===== src/rtl/adder_bit.sv =====
// Single-bit full adder with a combinational sum/carry path and a registered
// stage that keeps its own carry for LSB-first bit-serial addition.
module adder_bit #(
  parameter logic CARRY_INIT = 1'b0
) (
  input  logic clk,
  input  logic rst,
  input  logic a,
  input  logic b,
  input  logic carry_in,
  input  logic serial,
  input  logic en,
  input  logic clr,
  output logic sum,
  output logic carry_out,
  output logic sum_q,
  output logic carry_out_q,
  output logic carry_q
);

  logic       cin_eff;
  logic [1:0] total;

  always_comb begin
    cin_eff = serial ? carry_q : carry_in;
    total   = {1'b0, a} + {1'b0, b} + {1'b0, cin_eff};
  end

  assign sum       = total[0];
  assign carry_out = total[1];

  // clr overrides en for the carry state only; sum_q/carry_out_q still capture.
  always_ff @(posedge clk or posedge rst) begin
    if (rst) begin
      sum_q       <= 1'b0;
      carry_out_q <= 1'b0;
      carry_q     <= CARRY_INIT;
    end else begin
      if (clr)
        carry_q <= CARRY_INIT;
      else if (en)
        carry_q <= carry_out;
      if (en) begin
        sum_q       <= sum;
        carry_out_q <= carry_out;
      end
    end
  end

endmodule


===== config.mk =====
export PLATFORM = ihp-sg13g2
export DESIGN_NAME = adder_bit
export DESIGN_NICKNAME = d
export VERILOG_FILES = /design/src/rtl/adder_bit.sv
export SDC_FILE = /design/constraint.sdc
export NUM_CORES = 1
export LEC_CHECK = 0
export BUFFER_PORTS_ARGS = -buffer_cell sg13g2_buf_2
export CAP_MARGIN = 20
export CORE_AREA = 18 18 81 84
export CTS_CLUSTER_SIZE = 4
export DETAILED_ROUTE_END_ITERATION = 16
export DIE_AREA = 0 0 99 102
export GPL_ROUTABILITY_DRIVEN = 0
export PLACE_DENSITY = 0.3
export SKIP_LAST_GASP = 1
export SLEW_MARGIN = 25
export SYNTH_ARGS = -nofsm -noshare
export SYNTH_HDL_FRONTEND = slang
export SYNTH_SLANG_ARGS = --single-unit
export TNS_END_PERCENT = 20

===== constraint.sdc =====
create_clock -name clk -period 0.8 [get_ports clk]
set_input_delay 0.04 -clock clk [delete_from_list [all_inputs] [get_ports clk]]
set_output_delay 0.04 -clock clk [all_outputs]
set_load 0.01 [all_outputs]

# [Word-level counts from Yosys, hierarchy flattened]
# Index checks and enable logic that the tools add are counted.
[word_totals] out_inout_bits=5 regBits=3
[classes] reduce_logical=1 muxes=3 add_sub_neg=2
[ops] cell="1-bit 2-to-1 mux" count=3
[ops] cell="1-bit by 1-bit adder with 2-bit output" count=1
[ops] cell="2-bit by 1-bit adder with 2-bit output" count=1
[ops] cell="2-bit nonzero test" count=1

# [Longest topological paths before layout]
# Gate-level depths: netlist of run 1.
[depth] depth_word=4 depth_mapped=3 depth_no_buf=3

# [Least setup slack after synthesis of run 1]
# No wires, ideal clock.
[synth_path] path_kind="register -> register" from="register carry_q" to="register sum_q" path_stages_with_launch=4 setup_time_ps=122 arrival_time_ps=609 t_required_ps=678 path_buffers=0 path_slack_ps=69 path_cell_list="dfrbpq_1 -> mux2_2 -> xnor2_1 -> mux2_1"
[synth_via] elab_chain_cells=2
[synth_lines] item="start, declared" line_no="18" rtl="output logic carry_q"
[synth_lines] item="start signal, assigned" line_no="42" rtl="carry_q <= carry_out;"
[synth_lines] item="1-bit 2-to-1 mux" line_no="25" rtl="cin_eff = serial ? carry_q : carry_in;"
[synth_lines] item="2-bit by 1-bit adder with 2-bit output" line_no="26" rtl="total = {1'b0, a} + {1'b0, b} + {1'b0, cin_eff};"
[synth_lines] item="via sum" line_no="14" rtl="output logic sum,"
[synth_lines] item="end signal, assigned" line_no="44" rtl="sum_q <= sum;"
[synth_lines] item="end, declared" line_no="16" rtl="output logic sum_q,"
# The timed path passes the listed nets, and every way through them passes these cells.
# A chain may end at the register's enable or synchronous reset.

# [Final worst setup path of run 1]
[layout_path] from="register carry_q" to="output port carry_out"
[layout_via] elab_chain_cells=2
[layout_lines] item="1-bit 2-to-1 mux" line_no="25"
[layout_lines] item="2-bit by 1-bit adder with 2-bit output" line_no="26"
[layout_lines] item="end, declared" line_no="15" rtl="output logic carry_out,"
# No other way between the ends.

==> summary.md, run 1 <==
| Metric | Value |
|---|---|
| CP required | around 0.76 ns |
| Seq cells post-synth | 3 |
| CTS sink count | 3 |
| Clock root buffer master | buf_2 |
| R2r startpoint | carry_q |
| CP arrival | 0.74 ns |
| WL Metal3 | 399 µm |
| Die Y | 102 µm |
| NetSw | about 96 µW |
| DRT Pass-1 Iters | 2 |
| Status | finished, final reports clean |
| Final worst path period share | 0.977 |
| # diodes | 0 |
| Max-fanout violation count | 0 |
| Area leader, netlist | dfrbpq_1 |
| Clk buf depth | 2 |
| VDD IR max | approximately 1900 µV |
| Critical path type | register to output pin |
| Internal power | between 300 and 400 µW |
| Syn avg cell area | around 17 µm² |
| Vias in the first global route | between 150 and 200 |
| Global Route Usage Sum | 0.0141 |
| Worst skew pair latency | roughly 0.14 ns |
| Detailed-route wire length per cell | roughly 24 µm |
| Synth top area share | 0.500 |
| Die area | between 10000 and 15000 µm² |
| Synthesized instance count | 17 |
| Share of cells above drive strength 1 | 0.472 |
| Clock transition at the registers of the reported paths | 0.03 ns |
| Layout net count | between 40 and 50 |
| CTS tree | done |
| R2R setup slack | approximately 0.060 ns |
| Final Slew Violations | 0 |
| Hold Startpoint | clr |
| Startpoint types | register |
| Taps Inserted | 0 |
| Vias per cell | ~4.6 |
| Comb pwr share | 0.198 |
| RSZ-0062 raised after global routing | true |
| Ys Warns | 1 |
| Yosys cell types | 10 |
| Hold violation count in the final report | 0 |
| Worst Skew | around 0.003 ns |
| Setup crit end kind | output pin |
| Synth area leaders | dfrbpq_1, xnor2_1, inv_1, mux2_2, mux2_1 |
| Starting Density | 0.0733 |
| Top_reg_cell synth | dfrbpq_1 |
| Max Freq | 1280 MHz |
| Switching share of power | 0.214 |
| Total number of placement rows | 17 |
| Slowest cell on crit path | dfrbpq_2 |
| Max_cap viols | 0 |
| IO Count | 13 |
| Initial antenna violation count | 0 |
| CP Max Fanout | 4 |
| Die W | between 90 and 100 µm |
| I/O Buffers | 12 |
| Setup violators final | 0 |
| Via count | 167 |
| Max transition margin | 0.958 |
| Hold EP | carry_q |
| Min-Delay Path Class | input port to register |
| Power Dens Cells | 979 nW/µm² |
| Critical Path, Cell by Cell | mux2_2 > o21ai_1 > nand2_1 > buf_2 |
| Final wirelength | about 860 µm |
| Max stage delay on crit path | roughly 0.18 ns |
| Wl on Metal2 | between 400 and 500 µm |
| P_leak | 222 nW |
| Residual DRC | 0 |
| P&R area growth vs syn | 56.2% |
| H-tree lvl count | 1 |
| Pin count of the biggest net entering global routing | 5 |
| Post-layout min period | between 0.7 and 0.8 ns |
| Share of power burned in registers | 0.521 |
| Clock share of power | 0.282 |
| Top-count cell post-synth | inv_1 |
| Syn nets | 25 |
| First-pass GRT wire length | 1270 µm |
| Worst r2r dst | carry_q |
| Routed Antenna Nets | 0 |
| Worst-margin pin slew | between 0.1 and 0.15 ns |
| Synth Cell Area | 294 µm² |
| Initial drt markers | 11 |
| Core area | 4010 µm² |
| Metal4 wire len | 0 µm |
| List of most frequent post-synthesis cells | inv_1, dfrbpq_1, nand2_1, xnor2_1 |
| Number of CTS-inserted buffers | 3 |
| Hold path depth | 2 |
| Sequential fraction of the synthesis area | 0.500 |
| Power Total | 449 µW |
| Worst Reg2Reg Path Length in Cells | 4 |
| Global route overflow | 0 |
| Min Hold Slack | around 0.022 ns |
[routing by layer]
layer / GRT usage / share of wire / up-vias
Metal4: 0 / 0 / 0
Metal1: - / - / 97
Metal3: 0.0242 / 0.46 / 0
Metal2: 0.0329 / 0.54 / 70
Metal5: 0 / 0 / -
[sequential cells by signal (all words and copies together) (netlist names)]
| register | count |
|---|---|
| carry_out_q | 1 |
| carry_q | 1 |
| sum_q | 1 |
[placed cells by master, fill, tap and decap left out, types with 2 or more instances in the layout]
master,Yosys,layout
buf_1,0,3
dfrbpq_1,3,2
xnor2_1,2,2
nand2_1,2,2
buf_2,0,15
inv_1,4,5
[how the worst max path moves through the flow]
| stage | startpoint | to | slack (ns) | cells after the start |
|---|---|---|---|---|
| floorplan | carry_q | sum_q | 0.07 | 3 |
| global placement | carry_q | carry_q | 0.08 | 3 |
| detailed placement | carry_q | carry_q | 0.08 | 3 |
| CTS | carry_q | carry_out | 0.004 | 4 |
| global route | carry_q | carry_out | -0.03 | 4 |
| finish | carry_q | carry_out | 0.02 | 4 |
[power groups by stage]
stage                     combinational (mW)  clock (mW)  sequential [mW]
after floorplan                       0.0356           0            0.239
after global placement                0.0893           0            0.236
after detailed placement              0.0874           0            0.236
after CTS                             0.0931       0.132            0.235
after global routing                   0.100       0.141            0.236
final                                 0.0888       0.127            0.234
[worst max-delay path: cells and delay by family, from the launching register on]
kind	cells	cell delay (ns)
AOI/OAI and AO/OA	1	0.11
buffers and inverters	1	0.09
DFF	1	0.18
muxes	1	0.15
and+or+nand+nor	1	0.07
[layout make-up]
class / instances / area (µm²)
Clock buffer: 3 / 27.2
Clock inverter: 1 / 5.44
Fill cell: 310 / 3550
Inverter: 4 / 21.8
Multi-Input combinational cell: 10 / 125
Sequential cell: 3 / 149
Timing Repair Buffer: 15 / 131
[what timing repair did]
action / CTS / global route
pin swaps: 2 / 1
hold buffers: 0 / 0
gates resized for setup: 1 / 0
setup endpoints to repair: 1 / 2
setup buffers: 3 / 0
cloned: 0 / 0
[per-stage QoR]
| step | cells | cell area, µm² | util | setup WS (ns) | TNS [ns] |
|---|---|---|---|---|---|
| 6_report | 36 | 459 | 0.114 | 0.0186 | 0 |
| 3_3_place_gp | 29 | 403 | 0.100 | 0.0793 | 0 |
| 4_1_cts | 36 | 459 | 0.114 | 0.00438 | 0 |
| 2_1_floorplan | 17 | 294 | - | 0.0687 | 0 |
| 3_5_place_dp | 29 | 403 | 0.100 | 0.0759 | 0 |
| 5_1_grt | 36 | 459 | 0.114 | -0.0301 | -0.0561 |
[cell families after synthesis]
group,share of synthesized area
compound gates,0.148
xor+xnor,0.0988
buf+inv,0.0741
flops,0.500
mux,0.130
simple gates,0.0494
(Power assumes the default switching activity.)
==> run 2, diff against run 1 <==
--- a/config.mk
+++ b/config.mk
@@ -5,6 +5,7 @@
 export SDC_FILE = /design/constraint.sdc
 export NUM_CORES = 1
 export LEC_CHECK = 0
+export ABC_AREA = 1
 export BUFFER_PORTS_ARGS = -buffer_cell sg13g2_buf_2
 export CAP_MARGIN = 20
 export CORE_AREA = 18 18 81 84
==> run 2 against run 1 <==
Critical path depth increased by 2. Cell area increased by 26%. Global-route usage increased by 0.20 points. Core utilization increased by 2.9 points.
==> summary.md, run 2 <==
| Metric | Value |
|---|---|
| Worst skew pair latency | 0.14 ns |
| # diodes | 0 |
| Syn avg cell area | 12.5 µm² |
| Final Util | 0.144 |
| Vias in the first global route | 251 |
| CP arrival | ~0.75 ns |
| Die Y | approximately 100 µm |
| WL Metal3 | approximately 380 µm |
| Setup violators final | 0 |
| Final Slew Violations | 0 |
| Clock share of power | 0.282 |
| Clock root buffer master | buf_2 |
| Pin count of the biggest net entering global routing | 6 |
| Residual DRC | 0 |
| Hold Startpoint | en |
| CTS sink count | 3 |
| Ys Warns | 1 |
| Synth Cell Area | around 400 µm² |
| Min-Delay Path Class | input port to register |
| Sequential fraction of the synthesis area | 0.367 |
| # fillers | between 300 and 400 |
| Number of CTS-inserted buffers | 3 |
| Top_reg_cell synth | dfrbpq_1 |
| Max Freq | around 1300 MHz |
| Initial drt markers | 12 |
| Total number of placement rows | 17 |
| Worst-margin pin slew | between 0.09 and 0.1 ns |
| Max_cap viols | 0 |
| IO Count | 13 |
| Initial antenna violation count | 0 |
| Worst Skew | ~0.0042 ns |
| RSZ-0062 raised after global routing | true |
| Non-Filler Instances | 52 |
| Wl on Metal2 | 642 µm |
| Switching share of power | 0.237 |
| Taps Inserted | 0 |
| Hold EP | sum_q |
| Comb pwr share | 0.216 |
| Yosys cell types | 12 |
| CTS tree | done |
| Post-layout min period | roughly 0.8 ns |
| Worst Reg2Reg Path Length in Cells | 7 |
| Layout net count | 61 |
| Die W | 99 µm |
| H-tree lvl count | 1 |
| Startpoint types | register |
| Clk buf depth | 2 |
| Share of power burned in registers | 0.503 |
| List of most frequent post-synthesis cells | nand2_1, nand2_2, inv_1, nand3_1, dfrbpq_1 |
| Final wirelength | approximately 1000 µm |
| Commonest non-fill, non-tap cell in the layout | buf_2 |
| Global route overflow | 0 |
| Share of cells above drive strength 1 | 0.519 |
| Setup crit end kind | output pin |
| Most frequent cells in the layout | buf_2, nand2_2, inv_1 |
| Synth top area share | 0.367 |
| Hold path depth | 3 |
| Vias per cell | between 4 and 5 |
| P_leak | 213 nW |
| Area leader, netlist | dfrbpq_1 |
| # placed instances | 44 |
| CP required | around 0.76 ns |
| Worst setup path start | carry_q |
| Max-fanout violation count | 0 |
| I/O Buffers | 12 |
| Global Route Usage Sum | 0.0161 |
| Metal4 wire len | 1 µm |
| CP Max Fanout | 4 |
| Seq cells post-synth | 3 |
| Die area | just over 10000 µm² |
| P&R area growth vs syn | 43.9% |
| First-pass GRT wire length | between 1500 and 2000 µm |
| Via count | between 200 and 250 |
| Power Dens Cells | 787 nW/µm² |
| R2R setup slack | 0.04 ns |
| DRT Pass-1 Iters | 4 |
| Core area | around 4000 µm² |
| Worst r2r dst | sum_q |
| Synth area leaders | dfrbpq_1, nand2_2, nand3_1, nand2_1, inv_1 |
| Detailed-route wire length per cell | ~20 µm |
| Max transition margin | 0.962 |
| Starting Density | 0.100 |
| Final worst path period share | 0.982 |
| NetSw | approximately 110 µW |
| DP Wirelength | 846 µm |
| Synthesized instance count | 32 |
| Critical path type | register to output pin |
| Clock transition at the registers of the reported paths | 0.03 ns |
| Status | finished, final reports clean |
| Internal power | about 350 µW |
| Hold violation count in the final report | 0 |
| Syn nets | 40 |
| VDD IR max | between 3000 and 4000 µV |
| Biggest regs | carry_out_q x1, carry_q x1, sum_q x1 |
| R2r startpoint | carry_q |
| Routed Antenna Nets | 0 |
==> run 2: changes by cell type after synthesis, moves of 2 or more <==
cell	delta
nand3_1	+5
xnor2_1	-2
nand2_1	+4
nand2_2	+6
==> run 2: stage by stage <==
stage	setup slack (ns)	TNS [ns]	hold slack (ns)	power (mW)	instance area (µm²)
after global placement	0.124	0	0.235	0.321	510
after floorplan	0.133	0	0.143	0.276	401
final	0.0143	0	0.0849	0.454	577
after detailed placement	0.105	0	0.233	0.322	510
after CTS	0.000835	0	0.0887	0.460	577
after global routing	-0.0702	-0.185	0.100	0.484	577
==> run 2: routing by layer <==
metal | vias to the layer above | share of wire | track usage
Metal2 | 83 | 0.63 | 0.0442
Metal1 | 140 | - | -
Metal3 | 2 | 0.37 | 0.0223
Metal4 | 0 | 0.00098 | 0
Metal5 | - | 0 | 0
==> run 2: power by group through the flow <==
stage | registers, mW | logic (mW) | clock network, mW
2_1_floorplan | 0.232 | 0.0442 | 0
3_3_place_gp | 0.229 | 0.0923 | 0
3_5_place_dp | 0.230 | 0.0920 | 0
4_1_cts | 0.228 | 0.101 | 0.131
5_1_grt | 0.229 | 0.112 | 0.143
6_report | 0.228 | 0.0980 | 0.128
==> run 2: how the worst max path moves through the flow <==
| stage | slack, ns | end | cells past startpoint |
|---|---|---|---|
| after floorplan | 0.13 | carry_q | 6 |
| after global placement | 0.12 | sum_q | 7 |
| after detailed placement | 0.10 | carry_q | 6 |
| after CTS | 0.0008 | sum | 6 |
| after global routing | -0.07 | sum | 5 |
| final | 0.01 | sum | 6 |
==> run 2: critical path, stage by stage, from the launching register on <==
cell,delay [ns]
dfrbpq_2,0.19
nand2_2,0.05
nand3_1,0.10
nand2_1,0.06
nand2_2,0.05
and2_1,0.08
buf_2,0.08
==> run 2: layout make-up <==
cell class | count | area (µm²) | area share
sequential | 3 | 149 | 0.258
timing repair buffer | 16 | 138 | 0.239
inverter | 7 | 45.4 | 0.0786
clock inverter | 1 | 5.44 | 0.00943
multi-input combinational | 22 | 212 | 0.368
clock buffer | 3 | 27.2 | 0.0472
==> run 2: cells by family after synthesis <==
| group | Yosys count | share of synthesized area |
|---|---|---|
| buffers and inverters | 7 | 0.113 |
| DFF | 3 | 0.367 |
| AOI/OAI and AO/OA | 3 | 0.0814 |
| and+or+nand+nor | 19 | 0.439 |
==> run 2: repair_timing <==
item | CTS | global route
setup buffers | 4 | 0
endpoints found under the setup margin | 1 | 3
hold buffers | 0 | 0
resized for setup | 2 | 0
endpoints found under the hold margin | 0 | 0
pin swaps | 4 | 2
==> run 3, diff against run 2 <==
==> constraint.sdc (replaced) <==
create_clock -name clk -period 0.8 [get_ports clk]
set_input_delay 0.2 -clock clk [delete_from_list [all_inputs] [get_ports clk]]
set_output_delay 0.2 -clock clk [all_outputs]
set_load 0.01 [all_outputs]
==> run 3 against run 2 <==
The run now ends with setup timing unresolved. Die area did not move. Clock skew fell by 0.0012 ns. Sequential power barely moved. Cell area rose by 4.7%. Critical path type unchanged. Highest routed layer is now Metal3.
==> summary.md, run 3 (synthesis results as in run 2) <==
| Metric | Value |
|---|---|
| Die W | 99 µm |
| DRT Pass-1 Iters | 2 |
| Post-layout instance area | 604 µm² |
| Max-fanout violation count | 0 |
| Power Dens Cells | roughly 760 nW/µm² |
| Clk buf depth | 2 |
| Clock transition at the registers of the reported paths | around 0.030 ns |
| Initial drt markers | 11 |
| P&R area growth vs syn | 50.7% |
| Vias per cell | 4.49 |
| P_leak | 212 nW |
| Post-layout min period | approximately 0.93 ns |
| First-pass GRT wire length | roughly 1700 µm |
| # placed instances | 50 |
| RSZ-0062 raised after global routing | true |
| Setup violators final | 3 |
| H-tree lvl count | 1 |
| Startpoint types | register |
| # diodes | 0 |
| Cts hold-fix bufs | 0 |
| Commonest non-fill, non-tap cell in the layout | buf_2 |
| Share of cells above drive strength 1 | 0.509 |
| CP Max Fanout | 4 |
| Hold violation count in the final report | 0 |
| Routed Antenna Nets | 0 |
| Pin count of the biggest net entering global routing | 6 |
| Setup WS pre-CTS | -0.113 ns |
| Residual DRC | 0 |
| Max transition margin | 0.963 |
| Biggest regs | carry_out_q x1, carry_q x1, sum_q x1 |
| Taps Inserted | 0 |
| Final Util | 0.151 |
| DP Area | ~550 µm² |
| Via count | between 200 and 250 |
| Max_cap viols | 0 |
| PnR worst setup slack | -0.131 ns |
| Total number of placement rows | 17 |
| Vias in the first global route | slightly below 300 |
| CTS tree | done |
| CTS sink count | 3 |
| Starting Density | 0.100 |
| Detailed-route wire length per cell | approximately 19 µm |
| VDD IR max | 3770 µV |
| CP required | ~0.6 ns |
| Max Freq | roughly 1100 MHz |
| R2R setup slack | -0.02 ns |
| Most frequent cells in the layout | buf_2, nand2_2, buf_1 |
| Number of CTS-inserted buffers | 3 |
| I/O Buffers | 12 |
| DP Wirelength | between 800 and 900 µm |
| Critical path type | register to output pin |
| Clock root buffer master | buf_2 |
| Global route overflow | 0 |
| Worst skew pair latency | ~0.14 ns |
| Die area | 10100 µm² |
| Final TNS setup | -0.264 ns |
| Final wirelength | roughly 1000 µm |
| Layout net count | 64 |
| Min Hold Slack | ~0.25 ns |
| Worst Skew | just under 0.003 ns |
| Initial antenna violation count | 0 |
| IO Count | 13 |
| Global Route Usage Sum | 0.0157 |
| Status | finished, violations left |
| Die Y | between 100 and 150 µm |
| Worst-margin pin slew | 0.0922 ns |
| Min-Delay Path Class | input port to register |
| Failing checks | setup timing |
| Power Total | between 400 and 500 µW |
| CP arrival | 0.73 ns |
| Final worst path period share | 1.16 |
| Setup crit end kind | output pin |
| Final Slew Violations | 0 |
| Core area | ~4000 µm² |
| Non-Filler Instances | 55 |
-- run 3: changes by cell type in the layout (fill, tap and decap cells not counted), sizes merged --
cell / previous run / this run
buf: 19 / 22
-- run 3: worst max-delay path, stage by stage (launching register included) --
cell and delay, ns:
dfrbpq_2 0.19, nand2_2 0.05, nand3_1 0.09, nand2_1 0.07
nand2_2 0.05, and2_1 0.07, buf_2 0.08
-- run 3: path summary, 6_finish.rpt --
check / from / endpoint / cells after the start
max in group asynchronous: rst / sum_q / 2
min in group asynchronous: rst / carry_q / 2
min: en / sum_q / 3
max: carry_q / sum / 6
min reg2reg: carry_out_q / carry_out_q / 2
max reg2reg: carry_q / carry_out_q / 7
-- run 3: cell type report --
cell class / instances / area [µm²]
repair buffers: 19 / 160
clock inverters: 1 / 5.44
fillers: 316 / 3410
multi-input cells: 22 / 218
inverters: 7 / 45.4
clock buffers: 3 / 27.2
flip-flops and latches: 3 / 149
-- run 3: power by group --
group / internal [mW] / total (mW) / switching, mW
clock: 0.0768 / 0.126 / 0.0491
combinational: 0.0501 / 0.103 / 0.0533
sequential: 0.223 / 0.228 / 0.00502
total: 0.350 / 0.458 / 0.107
-- run 3: repair_timing --
item,CTS,global route
gates resized for setup,2,1
setup buffers,1,0
pin swaps,3,0
endpoints found under the setup margin,2,4
-- run 3: routing by layer --
metal / up-vias / track usage / routed length, µm
Metal1: 145 / - / -
Metal2: 102 / 0.0400 / 609
Metal3: 0 / 0.0245 / 412
Metal4: 0 / 0 / 0
Metal5: - / 0 / 0
